==> src/rtl/wdt_pkg.sv <==
// Shared types and constants for the multi-channel watchdog.
// Optional feature macro: WDT_WINDOW_EN (early-kick window check).
package wdt_pkg;

  typedef enum logic [1:0] {IDLE, COUNT, EXPIRED} wdt_state_t;

  localparam int NUM_CH_DEF     = 4;
  localparam int CNT_W_DEF      = 32;
  localparam int PRESCALE_W_DEF = 8;
  localparam int MAX_CNT_W      = 64;

  // All-ones pattern of width w, used as the timeout reset value.
  function automatic logic [MAX_CNT_W-1:0] timeout_rst(input int w);
    logic [MAX_CNT_W-1:0] v;
    v = '0;
    for (int i = 0; i < MAX_CNT_W; i++)
      if (i < w) v[i] = 1'b1;
    return v;
  endfunction

endpackage

==> src/rtl/wdt_channel.sv <==
// One watchdog channel: FSM, saturating counter, timeout and window registers.
// With WDT_WINDOW_EN defined, early kicks (cnt < window) are rejected.
module wdt_channel
  import wdt_pkg::*;
#(
  parameter int CNT_W = CNT_W_DEF
) (
  input  logic             clk,
  input  logic             rst,
  input  logic             en,
  input  logic             kick,
  input  logic             tick,
  input  logic             cfg_we,
  input  logic [CNT_W-1:0] cfg_timeout,
  input  logic [CNT_W-1:0] cfg_window,
  output logic             wto,
  output logic             wto_nxt,
  output logic             kick_err
);

  localparam logic [CNT_W-1:0] TO_RST = CNT_W'(timeout_rst(CNT_W));

  wdt_state_t       state, state_nxt;
  logic [CNT_W-1:0] cnt, cnt_nxt;
  logic [CNT_W-1:0] timeout_r;
  logic             win_bad;

`ifdef WDT_WINDOW_EN
  logic [CNT_W-1:0] window_r;

  assign win_bad = (window_r != '0) && (cnt < window_r);

  // Window register and the one-cycle rejected-kick pulse.
  always_ff @(posedge clk) begin
    if (rst) begin
      window_r <= '0;
      kick_err <= 1'b0;
    end else begin
      if (cfg_we) window_r <= cfg_window;
      kick_err <= (state == COUNT) && en && kick && win_bad;
    end
  end
`else
  logic unused_win;
  assign unused_win = ^cfg_window;
  assign win_bad    = 1'b0;
  assign kick_err   = 1'b0;
`endif

  // Next state / counter; priority is disable > kick > expiry > increment.
  always_comb begin
    state_nxt = state;
    cnt_nxt   = cnt;
    case (state)
      IDLE: begin
        cnt_nxt = '0;
        if (en) state_nxt = COUNT;
      end
      COUNT: begin
        if (!en) begin
          state_nxt = IDLE;
          cnt_nxt   = '0;
        end else if (kick) begin
          cnt_nxt = '0;
          if (win_bad) state_nxt = EXPIRED;
        end else if (tick) begin
          if (cnt >= timeout_r) begin
            state_nxt = EXPIRED;
            cnt_nxt   = '0;
          end else if (cnt != '1) begin
            cnt_nxt = cnt + 1'b1;
          end
        end
      end
      EXPIRED: begin
        cnt_nxt = '0;
        if (!en)       state_nxt = IDLE;
        else if (kick) state_nxt = COUNT;
      end
      default: begin
        state_nxt = IDLE;
        cnt_nxt   = '0;
      end
    endcase
  end

  assign wto_nxt = (state_nxt == EXPIRED);

  // State, counter, timeout flag and timeout register.
  always_ff @(posedge clk) begin
    if (rst) begin
      state     <= IDLE;
      cnt       <= '0;
      wto       <= 1'b0;
      timeout_r <= TO_RST;
    end else begin
      state <= state_nxt;
      cnt   <= cnt_nxt;
      wto   <= wto_nxt;
      if (cfg_we) timeout_r <= cfg_timeout;
    end
  end

endmodule

==> src/rtl/wdt_multi.sv <==
// Multi-channel watchdog: shared prescaler, NUM_CH channel instances,
// registered OR of all timeout flags.
// Optional feature macro: WDT_WINDOW_EN (handled inside wdt_channel).
module wdt_multi
  import wdt_pkg::*;
#(
  parameter int NUM_CH     = NUM_CH_DEF,
  parameter int CNT_W      = CNT_W_DEF,
  parameter int PRESCALE_W = PRESCALE_W_DEF
) (
  input  logic                                        clk,
  input  logic                                        rst,
  input  logic [NUM_CH-1:0]                           ch_en,
  input  logic [NUM_CH-1:0]                           ch_kick,
  input  logic [PRESCALE_W-1:0]                       prescale,
  input  logic                                        cfg_we,
  input  logic [((NUM_CH > 1) ? $clog2(NUM_CH) : 1)-1:0] cfg_sel,
  input  logic [CNT_W-1:0]                            cfg_timeout,
  input  logic [CNT_W-1:0]                            cfg_window,
  output logic [NUM_CH-1:0]                           wto,
  output logic                                        wto_any,
  output logic [NUM_CH-1:0]                           kick_err
);

  localparam int SEL_W = (NUM_CH > 1) ? $clog2(NUM_CH) : 1;

  logic [PRESCALE_W-1:0] pre_cnt;
  logic                  tick;
  logic [NUM_CH-1:0]     wto_nxt;

  // >= rather than == so a lowered prescale ticks immediately.
  assign tick = (pre_cnt >= prescale);

  // Free-running prescaler, independent of channel enables.
  always_ff @(posedge clk) begin
    if (rst)       pre_cnt <= '0;
    else if (tick) pre_cnt <= '0;
    else           pre_cnt <= pre_cnt + 1'b1;
  end

  // Out-of-range cfg_sel matches no channel, so the write is dropped.
  for (genvar i = 0; i < NUM_CH; i++) begin : g_ch
    wdt_channel #(.CNT_W(CNT_W)) u_ch (
      .clk        (clk),
      .rst        (rst),
      .en         (ch_en[i]),
      .kick       (ch_kick[i]),
      .tick       (tick),
      .cfg_we     (cfg_we && (cfg_sel == SEL_W'(i))),
      .cfg_timeout(cfg_timeout),
      .cfg_window (cfg_window),
      .wto        (wto[i]),
      .wto_nxt    (wto_nxt[i]),
      .kick_err   (kick_err[i])
    );
  end

  // Registered from the channels' next-state flags so it aligns with wto.
  always_ff @(posedge clk) begin
    if (rst) wto_any <= 1'b0;
    else     wto_any <= |wto_nxt;
  end

endmodule

==> config.mk <==
export PLATFORM = ihp-sg13g2
export DESIGN_NAME = wdt_multi
export DESIGN_NICKNAME = d
export VERILOG_FILES = /design/src/rtl/wdt_pkg.sv /design/src/rtl/wdt_channel.sv /design/src/rtl/wdt_multi.sv
export SDC_FILE = /design/constraint.sdc
export NUM_CORES = 1
export LEC_CHECK = 0
export BUFFER_PORTS_ARGS = -buffer_cell sg13g2_buf_2
export CAP_MARGIN = 0
export CORE_MARGIN = 35
export CORE_UTILIZATION = 41
export CTS_CLUSTER_DIAMETER = 150
export DETAILED_ROUTE_END_ITERATION = 10
export PLACE_DENSITY = 0.61
export SYNTH_ARGS = -nofsm -noshare
export SYNTH_HDL_FRONTEND = slang
export SYNTH_HIERARCHICAL = 1
export SYNTH_SLANG_ARGS = --single-unit
==> constraint.sdc <==
create_clock -name clk -period 4.56 [get_ports clk]
set_input_delay 0 -clock clk [delete_from_list [all_inputs] [get_ports clk]]
set_output_delay 0 -clock clk [all_outputs]
set_load 0.01 [all_outputs]
==> run_summary.xml, run 1 <==
<?xml version="1.0" encoding="UTF-8"?>
<metrics>
  <group name="place">
    <metric name="hpwl" unit="µm">40800</metric>
    <metric name="gpl.final_weighted_congestion" unit="">0.494</metric>
    <metric name="port_buffers" unit="">57</metric>
  </group>
  <group name="final_layout">
    <metric name="final-seq-area" unit="µm²">13400</metric>
    <metric name="post_route_cells_drive_above_1_share" unit="%">5.56</metric>
    <metric name="fin_nets" unit="">2204</metric>
    <metric name="area_delta_synth_final" unit="%">14.0</metric>
    <metric name="fillers" unit="">4043</metric>
    <metric name="num_antenna_cells" unit="">0</metric>
    <metric name="multi_input_area" unit="µm²">13800</metric>
  </group>
  <group name="worst_setup_path">
    <metric name="critPathTopFamily" unit="">simple AND/OR/NAND/NOR gates</metric>
    <metric name="worst_path_largest_cell_delay" unit="ps">360</metric>
    <metric name="cp-endpoint" unit="">g_ch[2].u_ch/cnt[30]</metric>
    <metric name="critical_path.n_buffers_inverters" unit="">1</metric>
    <metric name="path_cells" unit="">xor2_1 &gt; nor3_1 &gt; a221oi_1 &gt; o21ai_1 &gt; buf_1 &gt; nand3_1 &gt; nor4_2 &gt; and4_1 &gt; nand4_1 &gt; nor4_2 &gt; xnor2_1 &gt; nor2_1</metric>
    <metric name="path_depth" unit="">12</metric>
    <metric name="slowest_stage" unit="">and4_1</metric>
    <metric name="crit_path_max_fanout" unit="">8</metric>
    <metric name="worstRegToRegCells" unit="">12</metric>
    <metric name="timing.critical_path.mode_cell" unit="">nor4_2</metric>
    <metric name="r2r_end" unit="">g_ch[2].u_ch/cnt[30]</metric>
    <metric name="crit_path_end_kind" unit="">flip-flop</metric>
    <metric name="worst_ep_required_time" unit="ps">4750</metric>
    <metric name="setup.worst_path.start" unit="">pre_cnt[2]</metric>
    <metric name="path_class" unit="">flip-flop to flip-flop</metric>
    <metric name="rr_startpoint" unit="">pre_cnt[2]</metric>
    <metric name="worstSetupStartpointType" unit="">flip-flop</metric>
    <metric name="timing.critical_path.arrival" unit="ps">3140</metric>
    <metric name="r2r_slack" unit="ps">1610</metric>
  </group>
  <group name="yosys">
    <metric name="yosys.area.top_type_share" unit="%">46.2</metric>
    <metric name="most_instantiated_flip_flop_cell_in_the_synthesis_netlist" unit="">dfrbpq_1</metric>
    <metric name="post_synth_most_frequent_cells" unit="">dfrbpq_1 (273), nor2_1 (171), or2_1 (129)</metric>
    <metric name="post_synth_main_area_contributors" unit="">dfrbpq_1 (46%), mux2_1 (5.8%), xor2_1 (4.6%)</metric>
    <metric name="yosysWarnings" unit="">7</metric>
    <metric name="synth_area" unit="µm²">29000</metric>
    <metric name="synth_sequential_area_ratio" unit="%">46.2</metric>
    <metric name="netlist.top_cell.by_area" unit="">dfrbpq_1</metric>
    <metric name="postSynthRegisterBits" unit="">273</metric>
    <metric name="synth_cell_types" unit="">34</metric>
    <metric name="synth.most_common_cell" unit="">dfrbpq_1</metric>
    <metric name="count_of_mapped_cells_out_of_synthesis" unit="">1780</metric>
    <metric name="syn_avg_cell_area" unit="µm²">16.3</metric>
  </group>
  <group name="timing">
    <metric name="endpoints_failing_hold" unit="">0</metric>
    <metric name="setup_viol_count_final" unit="">0</metric>
    <metric name="min_period" unit="ps">2950</metric>
    <metric name="timing.max_slew.rel_slack" unit="%">63.7</metric>
    <metric name="worst_slew_pin_slew" unit="ps">910</metric>
    <metric name="fin_crit_sh" unit="%">64.7</metric>
    <metric name="timing.setup.tns" unit="ps">0</metric>
    <metric name="max_freq" unit="GHz">0.339</metric>
    <metric name="unrepaired_setup_endpoints_after_global_routing" unit="">false</metric>
    <metric name="final_max_slew_viol_count" unit="">0</metric>
    <metric name="pins_over_their_fanout_limit" unit="">0</metric>
    <metric name="finalHoldWorstSlack" unit="ps">33.5</metric>
    <metric name="finClkSkew" unit="ps">6.80</metric>
  </group>
  <group name="global_routing">
    <metric name="grt_start_max_net_pins" unit="">9</metric>
    <metric name="first_global_vias" unit="">12200</metric>
    <metric name="grt_overflow" unit="">0</metric>
    <metric name="grt.total_usage" unit="%">6.05</metric>
    <metric name="global_route_wire_length_before_repair" unit="µm">81900</metric>
    <metric name="number_of_antenna_violations_at_the_first_check_in_global_routing" unit="">0</metric>
  </group>
  <group name="clock_network">
    <metric name="ctsHoldBuffers" unit="">23</metric>
    <metric name="worst_setup_hold_path_clk_slew" unit="ps">30</metric>
    <metric name="clock_sink_count" unit="">273</metric>
    <metric name="cts_setup_buffers" unit="">0</metric>
    <metric name="tritoncts" unit="">built</metric>
    <metric name="tritoncts.num_buffers" unit="">44</metric>
    <metric name="cts_max_level" unit="">3</metric>
    <metric name="clock_latency" unit="ps">310</metric>
    <metric name="max-clock-path-buffers" unit="">3</metric>
    <metric name="cts_repair_resize_count" unit="">0</metric>
    <metric name="root_buffer" unit="">buf_8</metric>
  </group>
  <group name="drt">
    <metric name="first_iter_violations" unit="">501</metric>
    <metric name="routed-wl-metal4" unit="µm">897</metric>
    <metric name="drc" unit="">0</metric>
    <metric name="top_signal_layer_used" unit="">Metal4</metric>
    <metric name="routed-wl-metal3" unit="µm">23600</metric>
    <metric name="drt_pass1_iterations" unit="">5</metric>
    <metric name="avgRoutedWirePerCell" unit="µm">24.9</metric>
    <metric name="drt_wl_total" unit="µm">52900</metric>
    <metric name="routed_via_density" unit="">5.65</metric>
    <metric name="drt.antenna.violating_nets" unit="">0</metric>
    <metric name="route.vias.total" unit="">12000</metric>
    <metric name="detail_route.wirelength.metal2" unit="µm">28400</metric>
  </group>
  <group name="floorplanning">
    <metric name="die_height" unit="µm">336</metric>
    <metric name="std_cell_rows" unit="">69</metric>
    <metric name="core_area" unit="µm²">69200</metric>
    <metric name="chipWidth" unit="µm">336</metric>
    <metric name="tap_cells" unit="">0</metric>
    <metric name="initial_core_util" unit="%">41.8</metric>
    <metric name="die_outline_area" unit="µm²">113000</metric>
    <metric name="design.portCount" unit="">94</metric>
  </group>
  <group name="run">
    <metric name="maxCapViolCount" unit="">0</metric>
  </group>
  <group name="outcome">
    <metric name="result_of_the_run" unit="">complete, no violations</metric>
  </group>
  <group name="pwr">
    <metric name="power.leakage" unit="µW">2.43</metric>
    <metric name="max-vdd-ir-drop" unit="µV">8710</metric>
    <metric name="power_density_over_the_cells" unit="nW/µm²">170</metric>
  </group>
  <group name="hold_path">
    <metric name="worst_hold_path_type" unit="">primary input to flip-flop</metric>
  </group>
</metrics>
[worst min path at each step]
stage / start / end / slack (ps) / cells past startpoint
CTS: cfg_timeout[30] / g_ch[2].u_ch/timeout_r[30] / 1 / 3
global route: cfg_timeout[4] / g_ch[3].u_ch/timeout_r[4] / 0.5 / 3
detailed placement: wto_any / wto_any / 240 / 1
global placement: wto_any / wto_any / 240 / 1
floorplan: rst / wto_any / 60 / 1
finish: cfg_timeout[4] / g_ch[0].u_ch/timeout_r[4] / 30 / 3
[final cells by class]
cell class              instances  area share, %
flip-flops and latches        273           40.5
clock buffers                  50           6.27
repair buffers                146           4.15
multi-input cells            1296           41.7
clock inverters                 1         0.0165
tie cells                     277           6.09
inverters                      81           1.33
[sequential cells by signal, summed over array words and instances, names as in the netlist]
signal,flops
g_ch.u_ch/cnt,128
g_ch.u_ch/state,4
g_ch.u_ch/timeout_r,128
g_ch.u_ch/wto,4
pre_cnt,8
wto_any,1
[through the flow]
stage | setup slack [ps] | utilization (%) | total power, µW | instances | cell area, µm²
2_1_floorplan | 2300 | - | 3350 | 2048 | 30900
3_5_place_dp | 1510 | 44.2 | 3430 | 2050 | 30600
5_1_grt | 1210 | 47.7 | 5750 | 2124 | 33000
6_report | 1610 | 47.7 | 5610 | 2124 | 33000
3_3_place_gp | 1490 | 44.2 | 3420 | 2050 | 30600
4_1_cts | 1500 | 47.7 | 5640 | 2124 | 33000
[cells by family after synthesis]
logic type / Yosys count / share of synthesized area (%)
AO/OA/AOI/OAI: 200 / 7.18
XOR/XNOR: 176 / 8.82
multiplexers: 92 / 5.76
flip-flops: 273 / 46.2
buffers and inverters: 202 / 6.11
other: 9 / 0.225
AND/OR/NAND/NOR: 828 / 25.7
[power by group]
part	total [µW]	internal [µW]	switching (µW)
logic	230	105	124
clock network	2190	1450	742
registers	3190	3160	26.3
[cells in the final DEF (no fill, tap or decap), types with 4 or more instances in the layout]
cell type and instances:
buf_8 9, a221oi_1 29, xnor2_1 84, nand3_1 50
a22oi_1 20, and4_1 20, dlygate4sd3_1 23, dfrbpq_1 273
or2_1 129, nand2b_1 126, inv_1 82, and2_1 4
nand2_1 100, and3_1 12, buf_1 66, a21o_1 20
mux2_1 92, nor3_1 31, o21ai_1 91, or4_1 8
nor4_2 8, tiehi 273, a21oi_1 40, nor2_1 171
tielo 4, buf_16 41, xor2_1 92, nor2b_1 107
nor4_1 13, nand4_1 37, buf_2 57, nand3b_1 9
[per-layer routing]
layer,track usage [%],vias up
Metal1,-,6504
Metal2,14.7,5328
Metal3,9.95,165
Metal4,0,0
Metal5,0,-
[tightest hold or removal path: cells and delay by family]
family,cells,cell delay (ps)
buffers and inverters,1,110
multiplexers,1,110
AND/OR/NAND/NOR,1,60
Power figures use the tool's default switching activity.
==> run 2, diff against run 1 <==
--- a/config.mk
+++ b/config.mk
@@ -11,7 +11,7 @@
 export CORE_UTILIZATION = 41
 export CTS_CLUSTER_DIAMETER = 150
 export DETAILED_ROUTE_END_ITERATION = 10
-export PLACE_DENSITY = 0.61
+export PLACE_DENSITY = 0.64
 export SYNTH_ARGS = -nofsm -noshare
 export SYNTH_HDL_FRONTEND = slang
 export SYNTH_HIERARCHICAL = 1
==> constraint.sdc (replaced) <==
create_clock -name clk -period 2.5 [get_ports clk]
set_input_delay 0 -clock clk [delete_from_list [all_inputs] [get_ports clk]]
set_output_delay 0 -clock clk [all_outputs]
set_load 0.01 [all_outputs]
==> run 2 against run 1 <==
Net effect:
- hold slack worse by 11 ps
- sequential cell count unchanged
- core utilization increased by 0.35 points
- total power up 82%
- fmax is 30% higher
- combinational power is 83% higher
- critical endpoint is now g_ch[3].u_ch/cnt[31]
- largest power group unchanged
- highest routed layer unchanged
==> run_summary.xml, run 2 (synthesized netlist as in run 1, its figures left out) <==
<?xml version="1.0" encoding="UTF-8"?>
<metrics>
  <group name="timing">
    <metric name="setup_viol_count_final" unit="">0</metric>
    <metric name="post-route-worst-setup-slack" unit="ps">223</metric>
    <metric name="final_max_slew_viol_count" unit="">0</metric>
    <metric name="fin_crit_sh" unit="%">91.1</metric>
    <metric name="max_freq" unit="GHz">0.439</metric>
    <metric name="min_period" unit="ps">2280</metric>
    <metric name="unrepaired_setup_endpoints_after_global_routing" unit="">false</metric>
    <metric name="worst_slew_pin_slew" unit="ps">861</metric>
    <metric name="timing.max_slew.rel_slack" unit="%">65.7</metric>
    <metric name="timing.setup.tns" unit="ps">0</metric>
    <metric name="finClkSkew" unit="ps">10.7</metric>
    <metric name="pins_over_their_fanout_limit" unit="">0</metric>
    <metric name="endpoints_failing_hold" unit="">0</metric>
    <metric name="finalHoldWorstSlack" unit="ps">22.5</metric>
  </group>
  <group name="floorplanning">
    <metric name="die_height" unit="µm">336</metric>
    <metric name="initial_core_util" unit="%">41.8</metric>
    <metric name="std_cell_rows" unit="">69</metric>
    <metric name="die_outline_area" unit="µm²">113000</metric>
    <metric name="tap_cells" unit="">0</metric>
    <metric name="core_area" unit="µm²">69200</metric>
    <metric name="design.portCount" unit="">94</metric>
    <metric name="chipWidth" unit="µm">336</metric>
  </group>
  <group name="global_routing">
    <metric name="grt_start_max_net_pins" unit="">9</metric>
    <metric name="number_of_antenna_violations_at_the_first_check_in_global_routing" unit="">0</metric>
    <metric name="use_metal2" unit="%">14.7</metric>
    <metric name="grt.total_usage" unit="%">6.08</metric>
    <metric name="grt_overflow" unit="">0</metric>
    <metric name="global_route.usage.metal3" unit="%">9.97</metric>
    <metric name="global_route_wire_length_before_repair" unit="µm">82100</metric>
    <metric name="grt-busiest-layer" unit="">Metal2</metric>
    <metric name="first_global_vias" unit="">12400</metric>
    <metric name="metal4_usage" unit="%">0.0820</metric>
  </group>
  <group name="final_layout">
    <metric name="num_antenna_cells" unit="">0</metric>
    <metric name="fillers" unit="">3988</metric>
    <metric name="most_used_cells_in_the_layout_excluding_fill_and_tap_cells" unit="">dfrbpq_1 (273), tiehi (273), nor2_1 (171), or2_1 (129), nand2b_1 (126)</metric>
    <metric name="multi_input_area" unit="µm²">13800</metric>
    <metric name="area_delta_synth_final" unit="%">14.9</metric>
    <metric name="post_route_cells_drive_above_1_share" unit="%">6.01</metric>
    <metric name="fin_nets" unit="">2228</metric>
    <metric name="reg.largest.list" unit="">g_ch.u_ch/cnt x128, g_ch.u_ch/timeout_r x128, pre_cnt x8</metric>
    <metric name="utilization" unit="%">48.1</metric>
    <metric name="final-seq-area" unit="µm²">13400</metric>
  </group>
  <group name="drt">
    <metric name="routed_via_density" unit="">5.60</metric>
    <metric name="drt_pass1_iterations" unit="">4</metric>
    <metric name="drc" unit="">0</metric>
    <metric name="route.vias.total" unit="">12000</metric>
    <metric name="drt.antenna.violating_nets" unit="">0</metric>
    <metric name="avgRoutedWirePerCell" unit="µm">24.7</metric>
    <metric name="drt_wl_total" unit="µm">53100</metric>
    <metric name="first_iter_violations" unit="">628</metric>
  </group>
  <group name="clock_network">
    <metric name="cts_max_level" unit="">3</metric>
    <metric name="max-clock-path-buffers" unit="">3</metric>
    <metric name="clock_latency" unit="ps">320</metric>
    <metric name="worst_setup_hold_path_clk_slew" unit="ps">30</metric>
    <metric name="tritoncts.num_buffers" unit="">44</metric>
    <metric name="tritoncts" unit="">built</metric>
    <metric name="clock_sink_count" unit="">273</metric>
    <metric name="root_buffer" unit="">buf_8</metric>
  </group>
  <group name="pwr">
    <metric name="finalPower" unit="µW">10200</metric>
    <metric name="max-vdd-ir-drop" unit="µV">6580</metric>
    <metric name="power.leakage" unit="µW">2.42</metric>
    <metric name="power_density_over_the_cells" unit="nW/µm²">307</metric>
  </group>
  <group name="worst_setup_path">
    <metric name="crit_path_max_fanout" unit="">8</metric>
    <metric name="timing.critical_path.arrival" unit="ps">2470</metric>
    <metric name="worstSetupStartpointType" unit="">flip-flop</metric>
    <metric name="worst_ep_required_time" unit="ps">2690</metric>
    <metric name="crit_path_end_kind" unit="">flip-flop</metric>
    <metric name="setup.worst_path.start" unit="">pre_cnt[2]</metric>
    <metric name="r2r_slack" unit="ps">220</metric>
    <metric name="rr_startpoint" unit="">pre_cnt[2]</metric>
    <metric name="path_class" unit="">flip-flop to flip-flop</metric>
    <metric name="worstRegToRegCells" unit="">12</metric>
  </group>
  <group name="outcome">
    <metric name="result_of_the_run" unit="">complete, no violations</metric>
  </group>
  <group name="hold_path">
    <metric name="timing.hold.worst.start" unit="">cfg_timeout[6]</metric>
    <metric name="worst_hold_path_type" unit="">primary input to flip-flop</metric>
    <metric name="min_path_cells" unit="">3</metric>
  </group>
  <group name="place">
    <metric name="placement.setup.worst_slack" unit="ps">220</metric>
    <metric name="gpl.final_weighted_congestion" unit="">0.492</metric>
    <metric name="port_buffers" unit="">57</metric>
    <metric name="hpwl" unit="µm">40900</metric>
  </group>
  <group name="run">
    <metric name="maxCapViolCount" unit="">0</metric>
  </group>
</metrics>
==> run 2: cell types whose count changed in the layout (fill, tap and decap cells not counted) <==
cell	before	now
buf_1	66	79
buf_2	57	62
buf_4	0	4
buf_8	9	11
==> run 2: report_power, final <==
part	internal [µW]	switching, µW
sequential	5770	47.1
combinational	195	227
clock	2640	1350
==> run 2: layout make-up <==
cell class                      instances  area share [%]
Multi-Input combinational cell       1296            41.3
Inverter                               81            1.32
Tie cell                              277            6.04
Timing Repair Buffer                  170            4.86
Sequential cell                       273            40.2
Clock buffer                           50            6.23
Clock inverter                          1          0.0164
==> run 2: repair_timing <==
item | 4_1_cts | 5_1_grt
endpoints found under the setup margin | 0 | 7
setup buffers | 0 | 3
resized for setup | 0 | 1
hold buffers | 20 | 3
hold endpoints to repair | 33 | 3
==> run 2: stage by stage <==
step / instances / area (µm²)
floorplan: 2048 / 30900
global placement: 2071 / 30800
detailed placement: 2071 / 30800
CTS: 2142 / 33200
global route: 2148 / 33300
finish: 2148 / 33300
==> run 2: critical path, cell delays in order (launching register included) <==
cell	delay, ps
dfrbpq_1	220
xor2_1	120
nor3_1	100
a221oi_1	120
o21ai_1	120
buf_4	170
nand3_1	120
nor4_2	230
and4_1	280
nand4_1	310
nor3_1	200
xnor2_1	120
nor2_1	50
==> run 2: path summary, 6_finish.rpt <==
kind                               end
max               g_ch[3].u_ch/cnt[31]
min          g_ch[0].u_ch/timeout_r[6]
max reg2reg       g_ch[3].u_ch/cnt[31]
min reg2reg                 pre_cnt[0]
==> run 2: per-layer routing <==
layer,part of all wire (%),vias to the layer above,routed length (µm)
Metal5,0,-,0
Metal4,1.8,0,939
Metal3,44,165,23400
Metal2,54,5300,28700
Metal1,-,6573,-
==> run 3, diff against run 2 <==
--- a/config.mk
+++ b/config.mk
@@ -11,7 +11,7 @@
 export CORE_UTILIZATION = 41
 export CTS_CLUSTER_DIAMETER = 150
 export DETAILED_ROUTE_END_ITERATION = 10
-export PLACE_DENSITY = 0.64
+export PLACE_DENSITY = 0.61
 export SYNTH_ARGS = -nofsm -noshare
 export SYNTH_HDL_FRONTEND = slang
 export SYNTH_HIERARCHICAL = 1
==> constraint.sdc (replaced) <==
create_clock -name clk -period 2.6 [get_ports clk]
set_input_delay 0 -clock clk [delete_from_list [all_inputs] [get_ports clk]]
set_output_delay 0 -clock clk [all_outputs]
set_load 0.01 [all_outputs]
==> run 3 against run 2 <==
Net effect:
- clock power shrank 4%
- sequential power shrank 3.8%
- sequential share of layout area grew 0.083 points
- clock-buffer cell count is the same
- setup slack gained 7.9 ps
- hold slack is essentially flat
- clock skew shrank 1.5 ps
- fmax shrank 3.9%
- via count shrank 0.41%
- critical path depth grew 1
- die area is the same
- total power shrank 3.9%
- critical endpoint is now g_ch[0].u_ch/cnt[31]
==> run_summary.xml, run 3 (synthesized netlist as in run 1, its figures left out) <==
<?xml version="1.0" encoding="UTF-8"?>
<metrics>
  <group name="floorplanning">
    <metric name="core_area" unit="µm²">69200</metric>
    <metric name="design.portCount" unit="">94</metric>
    <metric name="initial_core_util" unit="%">41.8</metric>
    <metric name="die_height" unit="µm">336</metric>
    <metric name="tap_cells" unit="">0</metric>
    <metric name="chipWidth" unit="µm">336</metric>
    <metric name="std_cell_rows" unit="">69</metric>
    <metric name="die_outline_area" unit="µm²">113000</metric>
  </group>
  <group name="final_layout">
    <metric name="num_antenna_cells" unit="">0</metric>
    <metric name="utilization" unit="%">48.0</metric>
    <metric name="reg.largest.list" unit="">g_ch.u_ch/cnt x128, g_ch.u_ch/timeout_r x128, pre_cnt x8</metric>
    <metric name="area_delta_synth_final" unit="%">14.6</metric>
    <metric name="layout.cells.non_filler" unit="">2142</metric>
    <metric name="fillers" unit="">4012</metric>
    <metric name="most_used_cells_in_the_layout_excluding_fill_and_tap_cells" unit="">dfrbpq_1 (273), tiehi (273), nor2_1 (171), or2_1 (129), nand2b_1 (126)</metric>
    <metric name="final-seq-area" unit="µm²">13400</metric>
    <metric name="fin_nets" unit="">2222</metric>
    <metric name="multi_input_area" unit="µm²">13800</metric>
    <metric name="post_route_cells_drive_above_1_share" unit="%">5.93</metric>
  </group>
  <group name="global_routing">
    <metric name="grt_overflow" unit="">0</metric>
    <metric name="grt_start_max_net_pins" unit="">9</metric>
    <metric name="first_global_vias" unit="">12200</metric>
    <metric name="grt.total_usage" unit="%">6.08</metric>
    <metric name="global_route_wire_length_before_repair" unit="µm">81900</metric>
    <metric name="number_of_antenna_violations_at_the_first_check_in_global_routing" unit="">0</metric>
  </group>
  <group name="worst_setup_path">
    <metric name="timing.critical_path.arrival" unit="ps">2550</metric>
    <metric name="crit_path_end_kind" unit="">flip-flop</metric>
    <metric name="r2r_end" unit="">g_ch[0].u_ch/cnt[31]</metric>
    <metric name="path_class" unit="">flip-flop to flip-flop</metric>
    <metric name="path_cells" unit="">xor2_1 &gt; nor3_1 &gt; a221oi_1 &gt; o21ai_1 &gt; buf_2 &gt; nand3_1 &gt; nor4_2 &gt; and4_2 &gt; nand4_1 &gt; buf_2 &gt; nor3_1 &gt; xnor2_1 &gt; nor2_1</metric>
    <metric name="worst_ep_required_time" unit="ps">2790</metric>
    <metric name="worstSetupStartpointType" unit="">flip-flop</metric>
    <metric name="crit_path_max_fanout" unit="">8</metric>
    <metric name="cp-endpoint" unit="">g_ch[0].u_ch/cnt[31]</metric>
    <metric name="setup.worst_path.start" unit="">pre_cnt[2]</metric>
    <metric name="critPathTopFamily" unit="">simple AND/OR/NAND/NOR gates</metric>
    <metric name="worstRegToRegCells" unit="">13</metric>
    <metric name="r2r_slack" unit="ps">230</metric>
    <metric name="path_depth" unit="">13</metric>
    <metric name="worst_path_largest_cell_delay" unit="ps">340</metric>
    <metric name="critical_path.n_buffers_inverters" unit="">2</metric>
    <metric name="slowest_stage" unit="">and4_2</metric>
    <metric name="rr_startpoint" unit="">pre_cnt[2]</metric>
  </group>
  <group name="clock_network">
    <metric name="max-clock-path-buffers" unit="">3</metric>
    <metric name="cts_max_level" unit="">3</metric>
    <metric name="clock_sink_count" unit="">273</metric>
    <metric name="worst_setup_hold_path_clk_slew" unit="ps">30</metric>
    <metric name="root_buffer" unit="">buf_8</metric>
    <metric name="tritoncts.num_buffers" unit="">44</metric>
    <metric name="tritoncts" unit="">built</metric>
    <metric name="clock_latency" unit="ps">310</metric>
  </group>
  <group name="drt">
    <metric name="routed_via_density" unit="">5.60</metric>
    <metric name="drt.antenna.violating_nets" unit="">0</metric>
    <metric name="route.vias.total" unit="">12000</metric>
    <metric name="first_iter_violations" unit="">578</metric>
    <metric name="drt_pass1_iterations" unit="">5</metric>
    <metric name="drt_wl_total" unit="µm">53200</metric>
    <metric name="avgRoutedWirePerCell" unit="µm">24.8</metric>
    <metric name="drc" unit="">0</metric>
  </group>
  <group name="pwr">
    <metric name="switching_share" unit="%">15.9</metric>
    <metric name="power.switching" unit="µW">1560</metric>
    <metric name="power_share_of_the_clock_group" unit="%">39.0</metric>
    <metric name="intPower" unit="µW">8270</metric>
    <metric name="p_comb_share" unit="%">4.1</metric>
    <metric name="power_density_over_the_cells" unit="nW/µm²">296</metric>
    <metric name="power.leakage" unit="µW">2.42</metric>
    <metric name="max-vdd-ir-drop" unit="µV">4430</metric>
    <metric name="p_seq_share" unit="%">56.9</metric>
  </group>
  <group name="timing">
    <metric name="max_freq" unit="GHz">0.422</metric>
    <metric name="min_period" unit="ps">2370</metric>
    <metric name="setup_viol_count_final" unit="">0</metric>
    <metric name="final_max_slew_viol_count" unit="">0</metric>
    <metric name="fin_crit_sh" unit="%">91.1</metric>
    <metric name="finClkSkew" unit="ps">9.19</metric>
    <metric name="worst_slew_pin_slew" unit="ps">441</metric>
    <metric name="endpoints_failing_hold" unit="">0</metric>
    <metric name="timing.max_slew.rel_slack" unit="%">82.4</metric>
    <metric name="pins_over_their_fanout_limit" unit="">0</metric>
  </group>
  <group name="place">
    <metric name="gpl.final_weighted_congestion" unit="">0.494</metric>
    <metric name="count_of_placed_standard_cells_including_taps" unit="">2063</metric>
    <metric name="port_buffers" unit="">57</metric>
    <metric name="hpwl" unit="µm">41000</metric>
  </group>
  <group name="run">
    <metric name="maxCapViolCount" unit="">0</metric>
  </group>
  <group name="outcome">
    <metric name="result_of_the_run" unit="">complete, no violations</metric>
  </group>
  <group name="hold_path">
    <metric name="worst_hold_path_type" unit="">primary input to flip-flop</metric>
  </group>
</metrics>
run 3: cell types whose count changed in the layout (fill, tap and decap cells not counted):
| cell | before | now |
|---|---|---|
| and4_1 | 20 | 19 |
| and4_2 | 0 | 1 |
| buf_1 | 79 | 74 |
| buf_2 | 62 | 63 |
| buf_4 | 4 | 2 |
| buf_8 | 11 | 9 |
| dlygate4sd3_1 | 23 | 25 |
run 3: cell type report:
class                      count  area share [%]
timing repair buffer         164            4.65
tie                          277            6.05
clock inverter                 1          0.0164
inverter                      81            1.33
sequential                   273            40.3
multi-input combinational   1296            41.4
clock buffer                  50            6.24
run 3: how the worst min path moves through the flow:
stage | start | to | slack [ps] | cells past startpoint
floorplan | rst | wto_any | 60 | 1
global placement | ch_kick[3] | g_ch[3].u_ch/state[0] | 270 | 4
detailed placement | g_ch[3].u_ch/wto | wto[3] | 270 | 1
CTS | cfg_timeout[0] | g_ch[2].u_ch/timeout_r[0] | 0.08 | 3
global route | cfg_timeout[3] | g_ch[3].u_ch/timeout_r[3] | 3 | 3
finish | cfg_timeout[11] | g_ch[0].u_ch/timeout_r[11] | 20 | 3
run 3: tightest hold or removal path, cell delays in order:
cell and delay [ps]:
buf_2 100, mux2_1 110, or2_1 60
run 3: what timing repair did:
| action | CTS | global route |
|---|---|---|
| endpoints found under the hold margin | 36 | 1 |
| hold buffers | 24 | 1 |
| setup endpoints to repair | 0 | 10 |
| setup buffers | 0 | 3 |
| resized for setup | 0 | 1 |
run 3: routing by layer:
layer	vias to the layer above	GRT usage [%]	share of wire (%)	wire (µm)
Metal5	-	0	0.045	24
Metal4	2	0	1.5	804
Metal3	157	9.96	45	23800
Metal1	6546	-	-	-
Metal2	5284	14.8	54	28600
run 3: power groups by stage:
stage | logic [µW] | registers (µW) | clock network (µW)
2_1_floorplan | 265 | 5620 | 0
3_3_place_gp | 372 | 5630 | 0
3_5_place_dp | 377 | 5630 | 0
4_1_cts | 403 | 5590 | 3900
5_1_grt | 453 | 5600 | 4050
6_report | 405 | 5590 | 3840
run 3: stage by stage:
| stage | setup slack [ps] | setup TNS [ps] | power [µW] | cell area [µm²] | hold WS [ps] |
|---|---|---|---|---|---|
| floorplan | 341 | 0 | 5880 | 30900 | 55.9 |
| global placement | 182 | 0 | 6000 | 30700 | 268 |
| detailed placement | 155 | 0 | 6010 | 30700 | 269 |
| CTS | 142 | 0 | 9890 | 33200 | 0.0821 |
| global route | -0.445 | -0.445 | 10100 | 33200 | 2.82 |
| finish | 231 | 0 | 9830 | 33200 | 22.4 |
